### src/rtl/hazard_pkg.sv
// Shared types and constants for the pipeline hazard controller.
package hazard_pkg;

  typedef enum logic [1:0] {
    IDLE = 2'd0,
    BUSY = 2'd1,
    DONE = 2'd2
  } md_state_t;

  localparam int unsigned MULDIV_LAT_MIN = 2;
  localparam int unsigned MULDIV_LAT_MAX = 16;
  localparam logic [4:0]  REG_X0         = 5'd0;

  // True when a used source register names a real (non-x0) destination.
  function automatic logic reg_match(input logic       use_reg,
                                     input logic [4:0] src,
                                     input logic [4:0] dst);
    return use_reg && (src == dst) && (dst != REG_X0);
  endfunction

endpackage

### src/rtl/hazard_ctrl_md_seq.sv
// MUL/DIV sequencer: holds the front end for MULDIV_LAT cycles, then flags
// the result valid for one cycle.
module md_seq
  import hazard_pkg::*;
#(
  parameter int unsigned MULDIV_LAT = 4,
  parameter int unsigned CNT_W      = 4
) (
  input  logic clk,
  input  logic rst,
  input  logic start,
  output logic md_stall,
  output logic md_busy,
  output logic md_done
);

  if ((MULDIV_LAT < MULDIV_LAT_MIN) || (MULDIV_LAT > MULDIV_LAT_MAX) ||
      ((64'd1 << CNT_W) < 64'(MULDIV_LAT))) begin : g_bad_param
    $error("md_seq: MULDIV_LAT/CNT_W out of range");
  end

  md_state_t        state, state_nxt;
  logic [CNT_W-1:0] cnt, cnt_nxt;

  always_ff @(posedge clk or posedge rst) begin
    if (rst) begin
      state <= IDLE;
      cnt   <= '0;
    end else begin
      state <= state_nxt;
      cnt   <= cnt_nxt;
    end
  end

  // The IDLE cycle that accepts the op already stalls, so BUSY runs for
  // MULDIV_LAT-1 cycles (counter MULDIV_LAT-2 down to 0).
  always_comb begin
    state_nxt = state;
    cnt_nxt   = cnt;
    md_stall  = 1'b0;
    md_busy   = 1'b0;
    md_done   = 1'b0;
    unique case (state)
      IDLE: begin
        if (start) begin
          md_stall  = 1'b1;
          state_nxt = BUSY;
          cnt_nxt   = CNT_W'(MULDIV_LAT - 2);
        end
      end
      BUSY: begin
        md_stall = 1'b1;
        md_busy  = 1'b1;
        if (cnt == '0) begin
          state_nxt = DONE;
        end else begin
          cnt_nxt = cnt - 1'b1;
        end
      end
      DONE: begin
        md_busy   = 1'b1;
        md_done   = 1'b1;
        state_nxt = IDLE;
      end
      default: begin
        state_nxt = IDLE;
        cnt_nxt   = '0;
      end
    endcase
  end

endmodule

### src/rtl/hazard_ctrl.sv
// Pipeline hazard controller: MUL/DIV hold, load-use stall, branch flush.
// Optional HAZARD_PERF_EN adds saturating stall-cycle counters.
module hazard_ctrl
  import hazard_pkg::*;
#(
  parameter int unsigned MULDIV_LAT = 4,
  parameter int unsigned CNT_W      = 4
) (
  input  logic        clk_i,
  input  logic        rst_i,
  input  logic [4:0]  id_rs1_i,
  input  logic [4:0]  id_rs2_i,
  input  logic        id_use_rs1_i,
  input  logic        id_use_rs2_i,
  input  logic        id_branch_taken_i,
  input  logic        ex_memread_i,
  input  logic [4:0]  ex_rd_i,
  input  logic        ex_muldiv_i,
  output logic        pc_write_o,
  output logic        ifid_write_o,
  output logic        ifid_flush_o,
  output logic        idex_write_o,
  output logic        idex_bubble_o,
  output logic        exmem_bubble_o,
  output logic        md_done_o,
  output logic        md_busy_o
`ifdef HAZARD_PERF_EN
  ,
  output logic [31:0] perf_lu_stall_o,
  output logic [31:0] perf_md_stall_o
`endif
);

  logic md_stall;
  logic lu_hit;
  logic lu_stall;
  logic br_flush;

  md_seq #(
    .MULDIV_LAT (MULDIV_LAT),
    .CNT_W      (CNT_W)
  ) u_md_seq (
    .clk      (clk_i),
    .rst      (rst_i),
    .start    (ex_muldiv_i),
    .md_stall (md_stall),
    .md_busy  (md_busy_o),
    .md_done  (md_done_o)
  );

  // Priority: MUL/DIV hold > load-use > branch flush.
  always_comb begin
    lu_hit   = ex_memread_i &&
               (reg_match(id_use_rs1_i, id_rs1_i, ex_rd_i) ||
                reg_match(id_use_rs2_i, id_rs2_i, ex_rd_i));
    lu_stall = !md_stall && lu_hit;
    br_flush = !md_stall && !lu_hit && id_branch_taken_i;
  end

  always_comb begin
    pc_write_o     = 1'b1;
    ifid_write_o   = 1'b1;
    ifid_flush_o   = 1'b0;
    idex_write_o   = 1'b1;
    idex_bubble_o  = 1'b0;
    exmem_bubble_o = 1'b0;
    if (md_stall) begin
      pc_write_o     = 1'b0;
      ifid_write_o   = 1'b0;
      idex_write_o   = 1'b0;
      exmem_bubble_o = 1'b1;
    end else if (lu_stall) begin
      pc_write_o    = 1'b0;
      ifid_write_o  = 1'b0;
      idex_bubble_o = 1'b1;
    end else if (br_flush) begin
      ifid_flush_o = 1'b1;
    end
  end

`ifdef HAZARD_PERF_EN
  logic [31:0] lu_cnt;
  logic [31:0] md_cnt;

  always_ff @(posedge clk_i or posedge rst_i) begin
    if (rst_i) begin
      lu_cnt <= '0;
      md_cnt <= '0;
    end else begin
      if (lu_stall && (lu_cnt != '1)) begin
        lu_cnt <= lu_cnt + 32'd1;
      end
      if (md_stall && (md_cnt != '1)) begin
        md_cnt <= md_cnt + 32'd1;
      end
    end
  end

  assign perf_lu_stall_o = lu_cnt;
  assign perf_md_stall_o = md_cnt;
`endif

endmodule

### config.mk
export PLATFORM = asap7
export DESIGN_NAME = hazard_ctrl
export DESIGN_NICKNAME = d
export VERILOG_FILES = /design/src/rtl/hazard_pkg.sv /design/src/rtl/hazard_ctrl_md_seq.sv /design/src/rtl/hazard_ctrl.sv
export SDC_FILE = /design/constraint.sdc
export NUM_CORES = 1
export LEC_CHECK = 0
export BUFFER_PORTS_ARGS = -buffer_cell BUFx2_ASAP7_75t_R
export CAP_MARGIN = 20
export CORE_AREA = 1 1 5.1 5.3
export CORNER = TC
export DETAILED_ROUTE_END_ITERATION = 12
export DIE_AREA = 0 0 6.1 6.3
export HOLD_SLACK_MARGIN = 10.0
export PLACE_DENSITY = 0.81
export SLEW_MARGIN = 10
export SYNTH_ARGS = -nofsm -noshare
export SYNTH_HDL_FRONTEND = slang
export SYNTH_SLANG_ARGS = --single-unit
### constraint.sdc
# times in ps, capacitances in fF
create_clock -name clk_i -period 290 [get_ports clk_i]
set_input_delay 14.5 -clock clk_i [delete_from_list [all_inputs] [get_ports clk_i]]
set_output_delay 14.5 -clock clk_i [all_outputs]
set_load 5 [all_outputs]
### asap7_excerpts/config.mk
# Some lines of asap7/config.mk
# The design's config.mk overrides what is set with ?=.
export DONT_USE_CELLS          = *x1p*_ASAP7* *xp*_ASAP7*
export DONT_USE_CELLS          += SDF* ICG*
export PLACE_DENSITY ?= 0.60
export MIN_ROUTING_LAYER       ?= M2
export MIN_CLK_ROUTING_LAYER   ?= M4
export MAX_ROUTING_LAYER       ?= M7
### asap7_excerpts/tech.lef
# Some lines of asap7/lef/asap7_tech_1x_201209.lef
LAYER M2
  TYPE ROUTING ;
  DIRECTION HORIZONTAL ;
  WIDTH 0.018 ;
  PITCH 0.045 0.036 ;
END M2
LAYER M3
  TYPE ROUTING ;
  DIRECTION VERTICAL ;
  PITCH 0.036 ;
  WIDTH 0.018 ;
END M3
LAYER M4
  TYPE ROUTING ;
  DIRECTION HORIZONTAL ;
  PITCH 0.048 ;
  WIDTH 0.024 ;
END M4
LAYER M5
  TYPE ROUTING ;
  DIRECTION VERTICAL ;
  PITCH 0.048 ;
  WIDTH 0.024 ;
END M5
LAYER M6
  TYPE ROUTING ;
  DIRECTION HORIZONTAL ;
  PITCH 0.064 ;
  WIDTH 0.032 ;
END M6
LAYER M7
  TYPE ROUTING ;
  DIRECTION VERTICAL ;
  PITCH 0.064 ;
  WIDTH 0.032 ;
  TYPE ROUTING ;
  DIRECTION VERTICAL ;
END M7
# Some lines of asap7/lef/asap7sc7p5t_28_R_1x_220121a.lef
SITE asap7sc7p5t
  CLASS CORE ;
  SIZE 0.054 BY 0.270 ;
END asap7sc7p5t
### asap7_excerpts/setRC.tcl
# Some lines of asap7/setRC.tcl
# kohm/um and fF/um, for estimates until the routed wires are extracted.
set_layer_rc -layer M2 -resistance 4.62311E-02 -capacitance 1.84542E-01
set_layer_rc -layer M3 -resistance 3.63251E-02 -capacitance 1.53955E-01
set_layer_rc -layer M4 -resistance 2.03083E-02 -capacitance 1.89434E-01
set_layer_rc -layer M5 -resistance 1.93005E-02 -capacitance 1.71593E-01
set_layer_rc -layer M6 -resistance 1.18619E-02 -capacitance 1.76146E-01
set_layer_rc -layer M7 -resistance 1.25311E-02 -capacitance 1.47030E-01
set_wire_rc -signal -resistance 3.23151E-02 -capacitance 1.73323E-01
set_wire_rc -clock -resistance 5.13971E-02 -capacitance 1.44549E-01
### asap7_excerpts/cells.lib
/* Parts of the Liberty data used for synthesis and timing (excerpt, values as in the source). It
   holds, for a selection of cell families, the type with the most instances after synthesis of the
   first run. It also covers part of the worst setup path after synthesis of the first run. Some of
   that path's arcs have their delay table, with only the index points near the path's slews and
   loads. All files have the units and conditions of the first. Other cells, attributes and tables
   are omitted. */
/* asap7/lib/NLDM/asap7sc7p5t_AO_RVT_TT_nldm_211120.lib.gz */
library (asap7sc7p5t_AO_RVT_TT_nldm_211120) {
  delay_model : table_lookup;
  capacitive_load_unit (1,ff);
  leakage_power_unit : "1pW";
  time_unit : "1ps";
  voltage_unit : "1V";
  input_threshold_pct_fall : 50;
  input_threshold_pct_rise : 50;
  nom_temperature : 25;
  nom_voltage : 0.7;
  output_threshold_pct_fall : 50;
  output_threshold_pct_rise : 50;
  slew_lower_threshold_pct_fall : 10;
  slew_lower_threshold_pct_rise : 10;
  slew_upper_threshold_pct_fall : 90;
  slew_upper_threshold_pct_rise : 90;
  operating_conditions (PVT_0P7V_25C) {
    process : 1;
    temperature : 25;
    voltage : 0.7;
  }
  cell (AO21x1_ASAP7_75t_R) {
    area : 0.08748;
    leakage_power () {
      value : 121.333;
    }
    pin (Y) {
      direction : output;
      function : "(A1 * A2) + (B)";
      max_capacitance : 46.08;
    }
    pin (A1) {
      direction : input;
      capacitance : 0.556025;
    }
    pin (A2) {
      direction : input;
      capacitance : 0.57002;
    }
    pin (B) {
      direction : input;
      capacitance : 0.570737;
    }
  }
}
/* asap7/lib/NLDM/asap7sc7p5t_INVBUF_RVT_TT_nldm_220122.lib.gz */
library (asap7sc7p5t_INVBUF_RVT_TT_nldm_211120) {
  lu_table_template (delay_template_7x7_x1) {
    variable_1 : input_net_transition;
    variable_2 : total_output_net_capacitance;
  }
  cell (BUFx2_ASAP7_75t_R) {
    area : 0.0729;
    pin (Y) {
      direction : output;
      function : "A";
      max_capacitance : 92.16;
      timing () {
        related_pin : "A";
        timing_sense : positive_unate;
        timing_type : combinational;
        cell_rise (delay_template_7x7_x1) {
          index_1 ("10, 20, 40, 80");
          index_2 ("2.88, 5.76, 11.52");
          values ( \
            "22.2233, 28.3809, 39.8884", \
            "25.515, 31.5351, 43.0399", \
            "31.04, 37.1229, 48.6769", \
            "38.488, 44.615, 56.2311" \
          );
        }
      }
    }
    pin (A) {
      direction : input;
      capacitance : 0.534279;
    }
  }
  cell (BUFx6f_ASAP7_75t_R) {
    area : 0.1458;
    pin (Y) {
      direction : output;
      function : "A";
      max_capacitance : 184.32;
      timing () {
        related_pin : "A";
        timing_sense : positive_unate;
        timing_type : combinational;
        cell_fall (delay_template_7x7_x1) {
          index_1 ("5, 10, 20");
          index_2 ("2.88, 5.76, 11.52");
          values ( \
            "15.8558, 18.1043, 21.8641", \
            "17.6858, 19.9362, 23.7036", \
            "21.2604, 23.4789, 27.2467" \
          );
        }
      }
    }
    pin (A) {
      direction : input;
      capacitance : 1.20287;
    }
  }
  cell (INVx1_ASAP7_75t_R) {
    area : 0.04374;
    leakage_power () {
      value : 51.1588;
    }
    pin (Y) {
      direction : output;
      function : "!A";
      max_capacitance : 46.08;
    }
    pin (A) {
      direction : input;
      capacitance : 0.619928;
    }
  }
  cell (INVx2_ASAP7_75t_R) {
    area : 0.05832;
    pin (Y) {
      direction : output;
      function : "!A";
      max_capacitance : 92.16;
      timing () {
        related_pin : "A";
        timing_sense : negative_unate;
        timing_type : combinational;
        cell_fall (delay_template_7x7_x1) {
          index_1 ("40, 80");
          index_2 ("2.88, 5.76, 11.52");
          values ( \
            "17.2747, 24.2315, 34.7631", \
            "22.9061, 32.6405, 46.77" \
          );
        }
      }
    }
    pin (A) {
      direction : input;
      capacitance : 1.19281;
    }
  }
  cell (INVx3_ASAP7_75t_R) {
    area : 0.0729;
    pin (Y) {
      direction : output;
      function : "!A";
      max_capacitance : 92.16;
      timing () {
        related_pin : "A";
        timing_sense : negative_unate;
        timing_type : combinational;
        cell_rise (delay_template_7x7_x1) {
          index_1 ("10, 20");
          index_2 ("5.76, 11.52");
          values ( \
            "13.3293, 20.9663", \
            "17.0909, 24.6852" \
          );
        }
      }
    }
    pin (A) {
      direction : input;
      capacitance : 1.76686;
    }
  }
}
/* asap7/lib/NLDM/asap7sc7p5t_OA_RVT_TT_nldm_211120.lib.gz */
library (asap7sc7p5t_OA_RVT_TT_nldm_211120) {
  lu_table_template (delay_template_7x7_x1) {
    variable_1 : input_net_transition;
    variable_2 : total_output_net_capacitance;
  }
  cell (OA21x2_ASAP7_75t_R) {
    area : 0.10206;
    leakage_power () {
      value : 177.822;
    }
    pin (Y) {
      direction : output;
      function : "(A1 * B) + (A2 * B)";
      max_capacitance : 92.16;
      timing () {
        related_pin : "A2";
        timing_sense : positive_unate;
        timing_type : combinational;
        cell_fall (delay_template_7x7_x1) {
          index_1 ("20, 40, 80");
          index_2 ("1.44, 2.88");
          values ( \
            "28.2634, 31.7266", \
            "34.282, 37.7652", \
            "42.9291, 46.6267" \
          );
        }
      }
    }
    pin (A1) {
      direction : input;
      capacitance : 0.554684;
    }
    pin (A2) {
      direction : input;
      capacitance : 0.584891;
    }
    pin (B) {
      direction : input;
      capacitance : 0.572654;
    }
  }
}
/* asap7/lib/NLDM/asap7sc7p5t_SEQ_RVT_TT_nldm_220123.lib */
library (asap7sc7p5t_SEQ_RVT_TT_nldm_220123) {
  lu_table_template (delay_template_7x7) {
    variable_1 : input_net_transition;
    variable_2 : total_output_net_capacitance;
  }
  cell (DFFASRHQNx1_ASAP7_75t_R) {
    area : 0.37908;
    leakage_power () {
      value : 288.555;
    }
    pin (QN) {
      direction : output;
      function : "IQN";
      max_capacitance : 46.08;
      timing () {
        related_pin : "CLK";
        timing_sense : non_unate;
        timing_type : rising_edge;
        cell_rise (delay_template_7x7) {
          index_1 ("5, 10");
          index_2 ("1.44, 2.88, 5.76, 11.52");
          values ( \
            "56.4726, 65.0016, 79.1087, 103.387", \
            "58.1956, 66.7304, 80.8384, 105.117" \
          );
        }
      }
    }
    pin (CLK) {
      direction : input;
      capacitance : 0.462899;
    }
    pin (D) {
      direction : input;
      capacitance : 0.561679;
    }
    pin (RESETN) {
      direction : input;
      capacitance : 0.73979;
    }
    pin (SETN) {
      direction : input;
      capacitance : 1.07945;
    }
    ff (IQN,IQNN) {
      clear : "!SETN";
      clocked_on : "CLK";
      next_state : "!D";
      preset : "!RESETN";
    }
  }
}
/* asap7/lib/NLDM/asap7sc7p5t_SIMPLE_RVT_TT_nldm_211120.lib.gz */
library (asap7sc7p5t_SIMPLE_RVT_TT_nldm_211120) {
  cell (XNOR2x2_ASAP7_75t_R) {
    area : 0.16038;
    leakage_power () {
      value : 236.537;
    }
    pin (Y) {
      direction : output;
      function : "(A * B) + (!A * !B)";
      max_capacitance : 92.16;
    }
    pin (A) {
      direction : input;
      capacitance : 0.972655;
    }
    pin (B) {
      direction : input;
      capacitance : 0.940348;
    }
  }
}
### Yosys cells after proc, flatten, opt, wreduce, memory -nomap -nowiden

Cells that the tools add are included.

* register bits after elaboration: 6
* output and inout port bits: 8
* logic and storage cells: 47

* equality and inequality tests: 7
* add/sub/neg operators: 1
* bitwise operators: 1
* muxes and demuxes: 19
* reductions and logical operators: 17

Operator list (number)
* $mux W1: 12
* $pmux W4 S3: 1
* $eq A5 B5 Y1: 2
* $logic_and A1 B1 Y1: 8
* $mux W4: 2
* $reduce_bool A5 Y1: 1
* $logic_not A4 Y1: 1
* $mux W2: 2
* $ne A2 B2 Y1 const B: 2
* $pmux W2 S2: 1
* $sub A4 B1 Y4 const B: 1
* $reduce_and A3 Y1: 1
* $eq A2 B1 Y1 const B: 1
* $eq A2 B2 Y1 const B: 1
* $logic_not A1 Y1: 2
* $logic_not A2 Y1: 1
* $ne A2 B1 Y1 const B: 1
* $pmux W1 S2: 1
* $reduce_and A2 Y1: 1
* $reduce_or A2 Y1: 1
* $logic_or A1 B1 Y1: 1
* $not A1 Y1: 1

### Longest topological paths before layout

Gate-level depths: netlist of the first run.

* depth in word-level cells: 11
* gate-level depth with buffers: 6

### Hierarchy

Synthesis of the first run repeated with hierarchy kept, for this count alone.

* cells, all modules: 63
* area total of the unflattened synthesis: 8.252 um2

Modules (own cells, without submodules)
* md_seq: sequential area each 2.274 um2, cells an instance 41, area each 5.540 um2, times used 1
* hazard_ctrl: sequential area each 0.000 um2, cells an instance 22, area each 2.712 um2, times used 1

### Least setup slack after synthesis of the first run

Ideal clock, no wire load.

* kind: register to output
* start point: register u_md_seq.state[0]
* end point: output pc_write_o
* arrival time: 220.8 ps
* buffers on the path: 2
* cell stages (with the launch flop): 7
* slack: 54.7 ps
* required time: 275.5 ps
* cells stage by stage: DFFASRHQNx1 > INVx2 > OA21x2 > BUFx6f > INVx3 > OA21x2 > BUFx2

* longest elaborated chain between the ends: 6
* elaborated cells on any way between the ends: 7
* classes of those cells: eq/ne: 1; mux: 3; reduce/logical: 3

RTL lines
* from (decl): line hazard_ctrl_md_seq.sv:22 `md_state_t state, state_nxt;`
* from (signal assigned): line hazard_ctrl_md_seq.sv:30 `state <= state_nxt;`
* $eq A2 B1 Y1 / $logic_not A2 Y1 (equally long branches): line hazard_ctrl_md_seq.sv:43 `unique case (state)`
* $pmux W1 S2 *: line hazard_ctrl_md_seq.sv:43
* $logic_not A1 Y1: line hazard_ctrl.sv:56 `lu_stall = !md_stall && lu_hit;`
* $logic_and A1 B1 Y1: line hazard_ctrl.sv:56
* $mux W1
* $mux W1 *
* to (decl): line hazard_ctrl.sv:19 `output logic pc_write_o,`

Every way passes the cells marked *; elsewhere a longest branch is shown, timed or not.

### Final worst setup path of the first run

* start point: register u_md_seq.state[0]
* end point: output ifid_flush_o

* longest elaborated chain between the ends: 8
* elaborated cells on any way between the ends: 10
* classes of those cells: eq/ne: 1; mux: 4; reduce/logical: 5

RTL lines
* $eq A2 B1 Y1 / $logic_not A2 Y1 (equally long branches): line hazard_ctrl_md_seq.sv:43
* $pmux W1 S2 *: line hazard_ctrl_md_seq.sv:43
* $logic_not A1 Y1: line hazard_ctrl.sv:56, hazard_ctrl.sv:57
* $logic_and A1 B1 Y1 (2 in a row): line hazard_ctrl.sv:57 `br_flush = !md_stall && !lu_hit && id_branch_taken_i;`
* $mux W1: line hazard_ctrl.sv:76 `end else if (br_flush) begin`
* $mux W1: line hazard_ctrl.sv:72 `end else if (lu_stall) begin`
* $mux W1 *: line hazard_ctrl.sv:67 `if (md_stall) begin`
* to (decl): line hazard_ctrl.sv:21 `output logic ifid_flush_o,`

Marked as above.

### Cells and area after synthesis of the first run, for the excerpt's cell types

Cells by type
* XNOR2x2: number 9, total area 1.443 um2
* DFFASRHQNx1: number 6, total area 2.274 um2
* OA21x2: number 5, total area 0.510 um2
* AO21x1: number 4, total area 0.350 um2
* INVx1: number 4, total area 0.175 um2
* BUFx6f: number 1, total area 0.146 um2
* BUFx2: number 1, total area 0.073 um2
* INVx3: number 1, total area 0.073 um2
* INVx2: number 1, total area 0.058 um2
* types not in the excerpt (16): number 24, total area 2.668 um2
* total: number 56, total area 7.771 um2

### Slew, load and delay along the worst setup path after synthesis of the first run

Ideal clock, no wire load.

* kind: register to output
* clock arrival at the launching flip-flop: 0.0 ps

Arc by arc
* DFFASRHQNx1: pins CLK to QN, transitions rise to rise, input transition 0.0 ps, fanout 5, load capacitance 3.68 fF, cell delay 67.2 ps
* INVx2: pins A to Y, transitions rise to fall, input transition 46.0 ps, fanout 5, load capacitance 3.70 fF, cell delay 20.2 ps
* OA21x2: pins A2 to Y, transitions fall to fall, input transition 22.6 ps, fanout 1, load capacitance 1.20 fF, cell delay 28.5 ps
* BUFx6f: pins A to Y, transitions fall to fall, input transition 10.7 ps, fanout 4, load capacitance 8.64 fF, cell delay 22.1 ps
* INVx3: pins A to Y, transitions fall to rise, input transition 14.5 ps, fanout 3, load capacitance 5.98 fF, cell delay 15.3 ps
* OA21x2: pins B to Y, transitions rise to rise, input transition 20.7 ps, fanout 2, load capacitance 5.53 fF, cell delay 34.9 ps
* BUFx2: pins A to Y, transitions rise to rise, input transition 29.6 ps, fanout 1, load capacitance 5.00 fF, cell delay 32.6 ps

* arrival time: 220.8 ps
* required time: 275.5 ps
* slack: 54.7 ps

==> results of run 1 <==
-- logic make-up (layout without fill, tap and decap cells) --
logic type      after synthesis  count (layout)  share of synthesized area [%]
simple gates                 14              14                           17.6
buf+inv                       9              40                           7.88
compound gates               15              15                           21.8
other cells                   1               6                          0.563
xor+xnor                     11              11                           22.9
flops                         6               6                           29.3
-- synthesized netlist by cell type (2+ instances only) --
library cell / instances / area [um2]
XNOR2x2: 9 / 1.44
DFFASRHQNx1: 6 / 2.27
AND3x1: 2 / 0.175
INVx1: 4 / 0.175
NAND2x1: 3 / 0.262
OA21x2: 5 / 0.510
NOR2x1: 3 / 0.262
AND2x2: 2 / 0.175
AND4x1: 2 / 0.204
AO21x1: 4 / 0.350
OAI22x1: 2 / 0.292
-- sequential cells by signal, summed over array words and instances, names as in the netlist --
register	cells
u_md_seq.cnt	4
u_md_seq.state	2
-- worst max-delay path: cells and delay by family, from the launching register on --
family          cells  cell delay (ps)
buf+inv             3               62
flops               1               75
compound gates      2               71
-- worst paths after layout --
check / endpoint / depth (start not counted) / slack [ps] / startpoint
max in group asynchronous: u_md_seq.state[1]$_DFFE_PP0P_ / 4 / 254 / rst_i
setup / recovery: ifid_flush_o / 5 / 30 / u_md_seq.state[0]$_DFFE_PP0P_
hold reg to reg: u_md_seq.cnt[2]$_DFFE_PP0P_ / 1 / 61 / u_md_seq.cnt[2]$_DFFE_PP0P_
hold / removal: u_md_seq.cnt[2]$_DFFE_PP0P_ / 3 / 19 / ex_muldiv_i
setup reg to reg: u_md_seq.cnt[1]$_DFFE_PP0P_ / 4 / 91 / u_md_seq.cnt[0]$_DFFE_PP0P_
min in group asynchronous: u_md_seq.cnt[1]$_DFFE_PP0P_ / 4 / 22 / rst_i
-- routing by layer --
layer  vias to the layer above  GRT usage, %  wire length (um)
M1                         254             -                 -
M6                           0             0                 0
M3                          47          10.0                70
M5                           0          4.57                20
M2                         314          9.98                46
M4                          20          2.87                19
M7                           -             0                 0
-- power breakdown --
group          switching [uW]  internal [uW]
Combinational            78.2           61.3
Sequential               13.1           32.8
Clock                    8.20           10.5
Total                    99.4            105
-- area by class of cell --
class                           instances  area [um2]  share of cell area (%)
Clock buffer                            3       0.219                    1.98
Inverter                                6       0.306                    2.77
Multi-Input combinational cell         40        4.84                    43.9
Sequential cell                         6        2.27                    20.6
Tap cell                               30       0.875                    7.93
Tie cell                                6       0.262                    2.38
Timing Repair Buffer                   31        2.26                    20.5
-- stage by stage --
stage,hold slack (ps),instances,total power [uW],cell area [um2]
5_1_grt,20.3,122,212,11.0
3_5_place_dp,26.1,117,185,10.7
6_report,19.5,122,204,11.0
4_1_cts,18.7,122,205,11.0
2_1_floorplan,6.05,61,165,7.99
3_3_place_gp,25.3,117,184,10.7
==> impl_metrics.json, run 1 <==
{
  "cpPeakStageDelay_ps": 75,
  "path_cells": "INVx2, OA21x2, INVx3, OA211x2, BUFx2",
  "start_util_pct": 47.4,
  "crit_slowest_cell": "DFFASRHQNx1",
  "postCtsSetupRepairBufs": 0,
  "drtIter0Drc": 9,
  "grt_max_degree": 8,
  "coreArea_um2": 16.4,
  "syn-instance-count": 56,
  "final_layout_size_suffix_gt1_share_pct": 60.9,
  "final_util_pct": 67.3,
  "die_h_um": 6.30,
  "slew_violations": 0,
  "setup_ws_ps": 30.5,
  "grt_pass1_vias": 677,
  "relSlewSlack_pct": 80.0,
  "critical_path_class": "flop to primary output",
  "power.density_nw_per_um2": 18500,
  "post-place-ws_ps": 69.5,
  "drc": 0,
  "gr-total-overflow": 0,
  "diodes": 0,
  "vias_per_cell": 5.20,
  "ir_worst_vdd_mv": 6.19,
  "die_area_um2": 38.4,
  "synthArstFlopShare_pct": 100,
  "tightest_slew_ps": 64.0,
  "period_share_pct": 89.5,
  "clk_pin_slew_worst_paths_ps": 12,
  "vias": 635,
  "first_pass_iters": 2,
  "hold_violations": 0,
  "final_common_cell": "BUFx2",
  "cts_resized": 0,
  "routed_wirelength_um": 157,
  "synth_warnings": 1,
  "nFillCells": 109,
  "cts.sink_count": 6,
  "ys_types": 25,
  "ys.flop_type": "DFFASRHQNx1",
  "holdBufCountCts": 2,
  "netlist_area_um2": 7.77,
  "period_minus_slack_ps": 260,
  "status": "finished, final reports clean",
  "tritoncts": "done",
  "final_nets": 116,
  "hpwlAfterDp_um": 142,
  "clk_path_buf_depth": 2,
  "cap_violations": 0,
  "cp.required_ps": 276,
  "cts_root_buf": "BUFx2",
  "pin_count": 30,
  "htreeDepth": 1,
  "rsz0062_at_grt": "false",
  "fmax_mhz": 3850,
  "ant_nets": 0,
  "area_delta_synth_final_pct": 42.0,
  "track_usage_pct": 5.53,
  "gp_congestion": 0.476,
  "rows": 15,
  "ys_ff_latch": 6,
  "synth_area_per_cell_um2": 0.139,
  "finalSetupViolations": 0,
  "p_leak_uw": 0.00738,
  "port_buffers": 29,
  "setup_tns_ps": 0,
  "crit_arrival_ps": 245,
  "end_kind": "primary output",
  "numCtsBuffers": 3,
  "skew_ps": 1.66,
  "min_path_type": "input pin to flop",
  "ys_seq_area_share_pct": 29.3,
  "final_cell_mix": "BUFx2 (34), XNOR2x2 (9), DFFASRHQNx1 (6), TIEHIx1 (6), OA21x2 (5)",
  "cp-start-kind": "flop",
  "clk_latency_ps": 35,
  "routedWlPerCell_um": 1.29,
  "grt_pass1_wl_um": 270,
  "cp_max_fo": 5,
  "dieWidth_um": 6.10
}
(Power assumes the default switching activity.)
==> inputs of run 2 (changes only) <==
--- a/config.mk
+++ b/config.mk
@@ -5,12 +5,13 @@
 export SDC_FILE = /design/constraint.sdc
 export NUM_CORES = 1
 export LEC_CHECK = 0
-export BUFFER_PORTS_ARGS = -buffer_cell BUFx2_ASAP7_75t_R
+export BUFFER_PORTS_ARGS = -buffer_cell BUFx4_ASAP7_75t_R
 export CAP_MARGIN = 20
 export CORE_AREA = 1 1 5.1 5.3
 export CORNER = TC
 export DETAILED_ROUTE_END_ITERATION = 12
 export DIE_AREA = 0 0 6.1 6.3
+export GPL_TIMING_DRIVEN = 0
 export HOLD_SLACK_MARGIN = 10.0
 export PLACE_DENSITY = 0.81
 export SLEW_MARGIN = 10
==> impl_metrics.json, run 2 (same netlist as run 1, synthesis figures left out) <==
{
  "status": "finished, final reports clean",
  "coreArea_um2": 16.4,
  "cts_resized": 0,
  "tightest_slew_ps": 55.1,
  "routedWlPerCell_um": 1.34,
  "drtIter0Drc": 0,
  "period_minus_slack_ps": 275,
  "area_delta_synth_final_pct": 55.9,
  "routed_wirelength_um": 166,
  "final_cells": 124,
  "ant_nets": 0,
  "die_area_um2": 38.4,
  "rows": 15,
  "grt_pass1_wl_um": 265,
  "period_share_pct": 95.0,
  "dieWidth_um": 6.10,
  "cp_max_fo": 5,
  "final_util_pct": 73.9,
  "gp_congestion": 0.476,
  "wl_m2_um": 48,
  "final_cell_mix": "BUFx4 (29), XNOR2x2 (9), DFFASRHQNx1 (6), TIEHIx1 (6)",
  "seqCellArea_um2": 2.27,
  "cts_root_buf": "BUFx2",
  "design_area_um2": 12.1,
  "p_leak_uw": 0.00935,
  "grt_pass1_vias": 693,
  "regMostFlops": "u_md_seq.cnt",
  "multi_input_area_um2": 4.84,
  "crit_arrival_ps": 261,
  "drc": 0,
  "port_buffers": 29,
  "gr-total-overflow": 0,
  "placed_cell_area_um2": 11.8,
  "ir_worst_vdd_mv": 8.08,
  "clk_latency_ps": 36,
  "slew_violations": 0,
  "skew_ps": 1.98,
  "start_util_pct": 47.4,
  "numCtsBuffers": 3,
  "htreeDepth": 1,
  "wl_m4_um": 17,
  "tritoncts": "done",
  "diodes": 0,
  "final_common_cell": "BUFx4",
  "hold_violations": 0,
  "largest_register_ff_count": 4,
  "dp.cells": 120,
  "cp-start-kind": "flop",
  "post-place-ws_ps": 56.3,
  "wl_m3_um": 75,
  "vias": 667,
  "cap_violations": 0,
  "die_h_um": 6.30,
  "finalSetupViolations": 0,
  "fmax_mhz": 3630,
  "reg_top3": "u_md_seq.cnt: 4 flops, u_md_seq.state: 2 flops",
  "grt_max_degree": 8,
  "first_pass_iters": 1,
  "nFillCells": 102,
  "rsz0062_at_grt": "false",
  "vias_per_cell": 5.38,
  "top_layer_used": "M5",
  "cp.required_ps": 276,
  "setup_ws_ps": 14.6,
  "power.density_nw_per_um2": 19100,
  "clk_path_buf_depth": 2,
  "end_kind": "primary output",
  "final_layout_size_suffix_gt1_share_pct": 61.7,
  "postCtsSetupRepairBufs": 0,
  "track_usage_pct": 5.66,
  "final_nets": 118,
  "min_path_type": "input pin to async pin",
  "setup_tns_ps": 0,
  "relSlewSlack_pct": 82.8,
  "pin_count": 30,
  "critical_path_class": "flop to primary output",
  "hpwlAfterDp_um": 150,
  "cts.sink_count": 6,
  "clk_pin_slew_worst_paths_ps": 13
}
## run 2: changes by cell type in the layout (fill, tap and decap cells not counted)
cell / delta
BUFx2: -29
BUFx3: +1
BUFx4: +29
BUFx6f: +1
## run 2: cell type report
cell class / instances / share of cell area, %
buffer: 3 / 2.53
clock buffer: 3 / 1.81
inverter: 6 / 2.53
multi-input combinational: 40 / 40.0
sequential: 6 / 18.8
tap: 30 / 7.22
tie: 6 / 2.17
timing repair buffer: 30 / 25.0
## run 2: per-stage QoR
stage / hold slack (ps) / total power (uW)
6_report: 12.2 / 231
5_1_grt: 12.8 / 238
4_1_cts: 12.0 / 231
3_5_place_dp: 33.9 / 212
3_3_place_gp: 33.7 / 210
2_1_floorplan: 6.05 / 165
## run 2: critical path, cell delays in order (launching register included)
cell         delay [ps]
DFFASRHQNx1          77
INVx2                26
OA21x2               28
BUFx6f               18
INVx3                 7
OA211x2              35
BUFx4                32
## run 2: final timing paths
check / cells after the start / end / startpoint / slack (ps)
worst max-delay path: 6 / ifid_flush_o / u_md_seq.state[0]$_DFFE_PP0P_ / 15
worst min-delay path: 3 / u_md_seq.state[1]$_DFFE_PP0P_ / rst_i / 12
worst max register to register: 4 / u_md_seq.cnt[1]$_DFFE_PP0P_ / u_md_seq.cnt[0]$_DFFE_PP0P_ / 90
worst min register to register: 1 / u_md_seq.cnt[2]$_DFFE_PP0P_ / u_md_seq.cnt[2]$_DFFE_PP0P_ / 64
max in group asynchronous: 3 / u_md_seq.cnt[0]$_DFFE_PP0P_ / rst_i / 262
min in group clk_i: 3 / u_md_seq.cnt[0]$_DFFE_PP0P_ / ex_muldiv_i / 25
## run 2: what timing repair did
| item | CTS | global route |
|---|---|---|
| hold buffers | 1 | 0 |
| endpoints found under the hold margin | 6 | 0 |
| endpoints found under the setup margin | 0 | 0 |
## run 2: routing by layer
layer / GRT usage (%) / vias up
M7: 0 / -
M6: 0 / 0
M5: 5.77 / 0
M4: 3.33 / 21
M3: 10.3 / 45
M2: 8.86 / 343
M1: - / 258
## run 2: report_power, final
group | switching (uW) | internal (uW) | total [uW]
clock network | 8.37 | 10.5 | 18.8
logic | 84.7 | 85.3 | 170
registers | 9.38 | 32.8 | 42.2
==> inputs of run 3 (changes only) <==
--- a/config.mk
+++ b/config.mk
@@ -9,6 +9,7 @@
 export CAP_MARGIN = 20
 export CORE_AREA = 1 1 5.1 5.3
 export CORNER = TC
+export CTS_BUF_LIST = BUFx8_ASAP7_75t_R
 export DETAILED_ROUTE_END_ITERATION = 12
 export DIE_AREA = 0 0 6.1 6.3
 export GPL_TIMING_DRIVEN = 0
==> impl_metrics.json, run 3 (same netlist as run 1, synthesis figures left out) <==
{
  "status": "finished, final reports clean",
  "wl_m2_um": 48,
  "final_cells": 125,
  "gr-total-overflow": 0,
  "skew_ps": 0.585,
  "gp_congestion": 0.476,
  "ir_worst_vdd_mv": 7.65,
  "diodes": 0,
  "vias": 674,
  "routedWlPerCell_um": 1.37,
  "min_path_type": "input pin to flop",
  "wl_m4_um": 19,
  "drc": 0,
  "tightest_slew_ps": 54.0,
  "cp-start-kind": "flop",
  "cp_max_fo": 5,
  "top_layer_used": "M5",
  "track_usage_pct": 5.87,
  "cts.sink_count": 6,
  "clk_pin_slew_worst_paths_ps": 9,
  "htreeDepth": 1,
  "ant_nets": 0,
  "relSlewSlack_pct": 83.1,
  "pin_count": 30,
  "period_share_pct": 95.8,
  "end_kind": "primary output",
  "drtIter0Drc": 4,
  "p_leak_uw": 0.00993,
  "reg_top3": "u_md_seq.cnt: 4 flops, u_md_seq.state: 2 flops",
  "power.density_nw_per_um2": 20600,
  "cp.required_ps": 276,
  "grt_pass1_wl_um": 280,
  "tritoncts": "done",
  "setup_tns_ps": 0,
  "period_minus_slack_ps": 278,
  "die_h_um": 6.30,
  "fmax_mhz": 3600,
  "grt_max_degree": 8,
  "finalSetupViolations": 0,
  "wl_m3_um": 79,
  "port_buffers": 29,
  "final_common_cell": "BUFx4",
  "dp.cells": 120,
  "hpwlAfterDp_um": 150,
  "largest_register_ff_count": 4,
  "rows": 15,
  "vias_per_cell": 5.39,
  "slew_violations": 0,
  "rsz0062_at_grt": "false",
  "hold_violations": 0,
  "clk_path_buf_depth": 2,
  "final_cell_mix": "BUFx4 (29), XNOR2x2 (9), DFFASRHQNx1 (6), TIEHIx1 (6), OA21x2 (5)",
  "start_util_pct": 47.4,
  "coreArea_um2": 16.4,
  "cts_root_buf": "BUFx8",
  "critical_path_class": "flop to primary output",
  "regMostFlops": "u_md_seq.cnt",
  "dieWidth_um": 6.10,
  "first_pass_iters": 2,
  "cap_violations": 0,
  "final_nets": 119,
  "grt_pass1_vias": 733,
  "nFillCells": 98,
  "die_area_um2": 38.4,
  "clk_latency_ps": 41,
  "crit_arrival_ps": 263,
  "final_layout_size_suffix_gt1_share_pct": 62.1,
  "routed_wirelength_um": 171,
  "area_delta_synth_final_pct": 60.8,
  "numCtsBuffers": 3
}
-- run 3: cell types whose count changed in the layout (fill, tap and decap cells not counted) --
cell / delta
BUFx2: -2
BUFx8: +3
-- run 3: final timing paths --
path	startpoint	end	slack [ps]	cells after the start
setup / recovery	u_md_seq.state[0]$_DFFE_PP0P_	ifid_flush_o	12	6
hold / removal	ex_muldiv_i	u_md_seq.cnt[0]$_DFFE_PP0P_	21	3
setup reg to reg	u_md_seq.cnt[0]$_DFFE_PP0P_	u_md_seq.cnt[1]$_DFFE_PP0P_	90	4
hold reg to reg	u_md_seq.cnt[2]$_DFFE_PP0P_	u_md_seq.cnt[2]$_DFFE_PP0P_	66	1
max in group asynchronous	rst_i	u_md_seq.cnt[0]$_DFFE_PP0P_	252	4
min in group asynchronous	rst_i	u_md_seq.state[1]$_DFFE_PP0P_	26	4
-- run 3: what timing repair did --
| action | in CTS | in global routing |
|---|---|---|
| setup endpoints to repair | 0 | 0 |
| hold endpoints to repair | 6 | 0 |
| hold buffers | 2 | 0 |
| resized for setup | 0 | 0 |
| setup buffers | 0 | 0 |
-- run 3: report_power, final --
part           leakage, uW  internal, uW  switching (uW)
clock network     0.000716          34.8            9.21
logic              0.00826          85.5            85.8
registers         0.000957          32.9            9.33
total              0.00993           153             104
-- run 3: layout make-up --
| type | instances | area (um2) | share of cell area, % |
|---|---|---|---|
| Buffer | 3 | 0.306 | 2.45 |
| Tie cell | 6 | 0.262 | 2.10 |
| Clock buffer | 3 | 0.525 | 4.20 |
| Inverter | 6 | 0.306 | 2.45 |
| Multi-Input combinational cell | 40 | 4.84 | 38.7 |
| Timing Repair Buffer | 31 | 3.11 | 24.9 |
| Sequential cell | 6 | 2.27 | 18.2 |
| Tap cell | 30 | 0.875 | 7.00 |
-- run 3: worst max-delay path: stages, from the launching register on --
cell         delay (ps)
DFFASRHQNx1          75
INVx2                26
OA21x2               28
BUFx6f               18
INVx3                 7
OA211x2              35
BUFx4                32
-- run 3: metrics by stage --
step / hold slack [ps] / power [uW] / setup slack [ps] / util (%) / area [um2]
2_1_floorplan: 6.05 / 165 / 54.7 / - / 7.99
3_3_place_gp: 33.7 / 210 / 58.1 / 72.1 / 11.8
3_5_place_dp: 33.9 / 212 / 56.3 / 72.1 / 11.8
4_1_cts: 19.6 / 258 / 12.3 / 76.2 / 12.5
5_1_grt: 22.0 / 264 / 4.04 / 76.2 / 12.5
6_report: 20.9 / 258 / 12.2 / 76.2 / 12.5
-- run 3: layer usage --
layer | GRT usage (%) | vias to the layer above
M7 | 0 | -
M6 | 0 | 0
M5 | 5.33 | 0
M4 | 3.33 | 20
M3 | 10.9 | 45
M2 | 9.58 | 350
M1 | - | 259
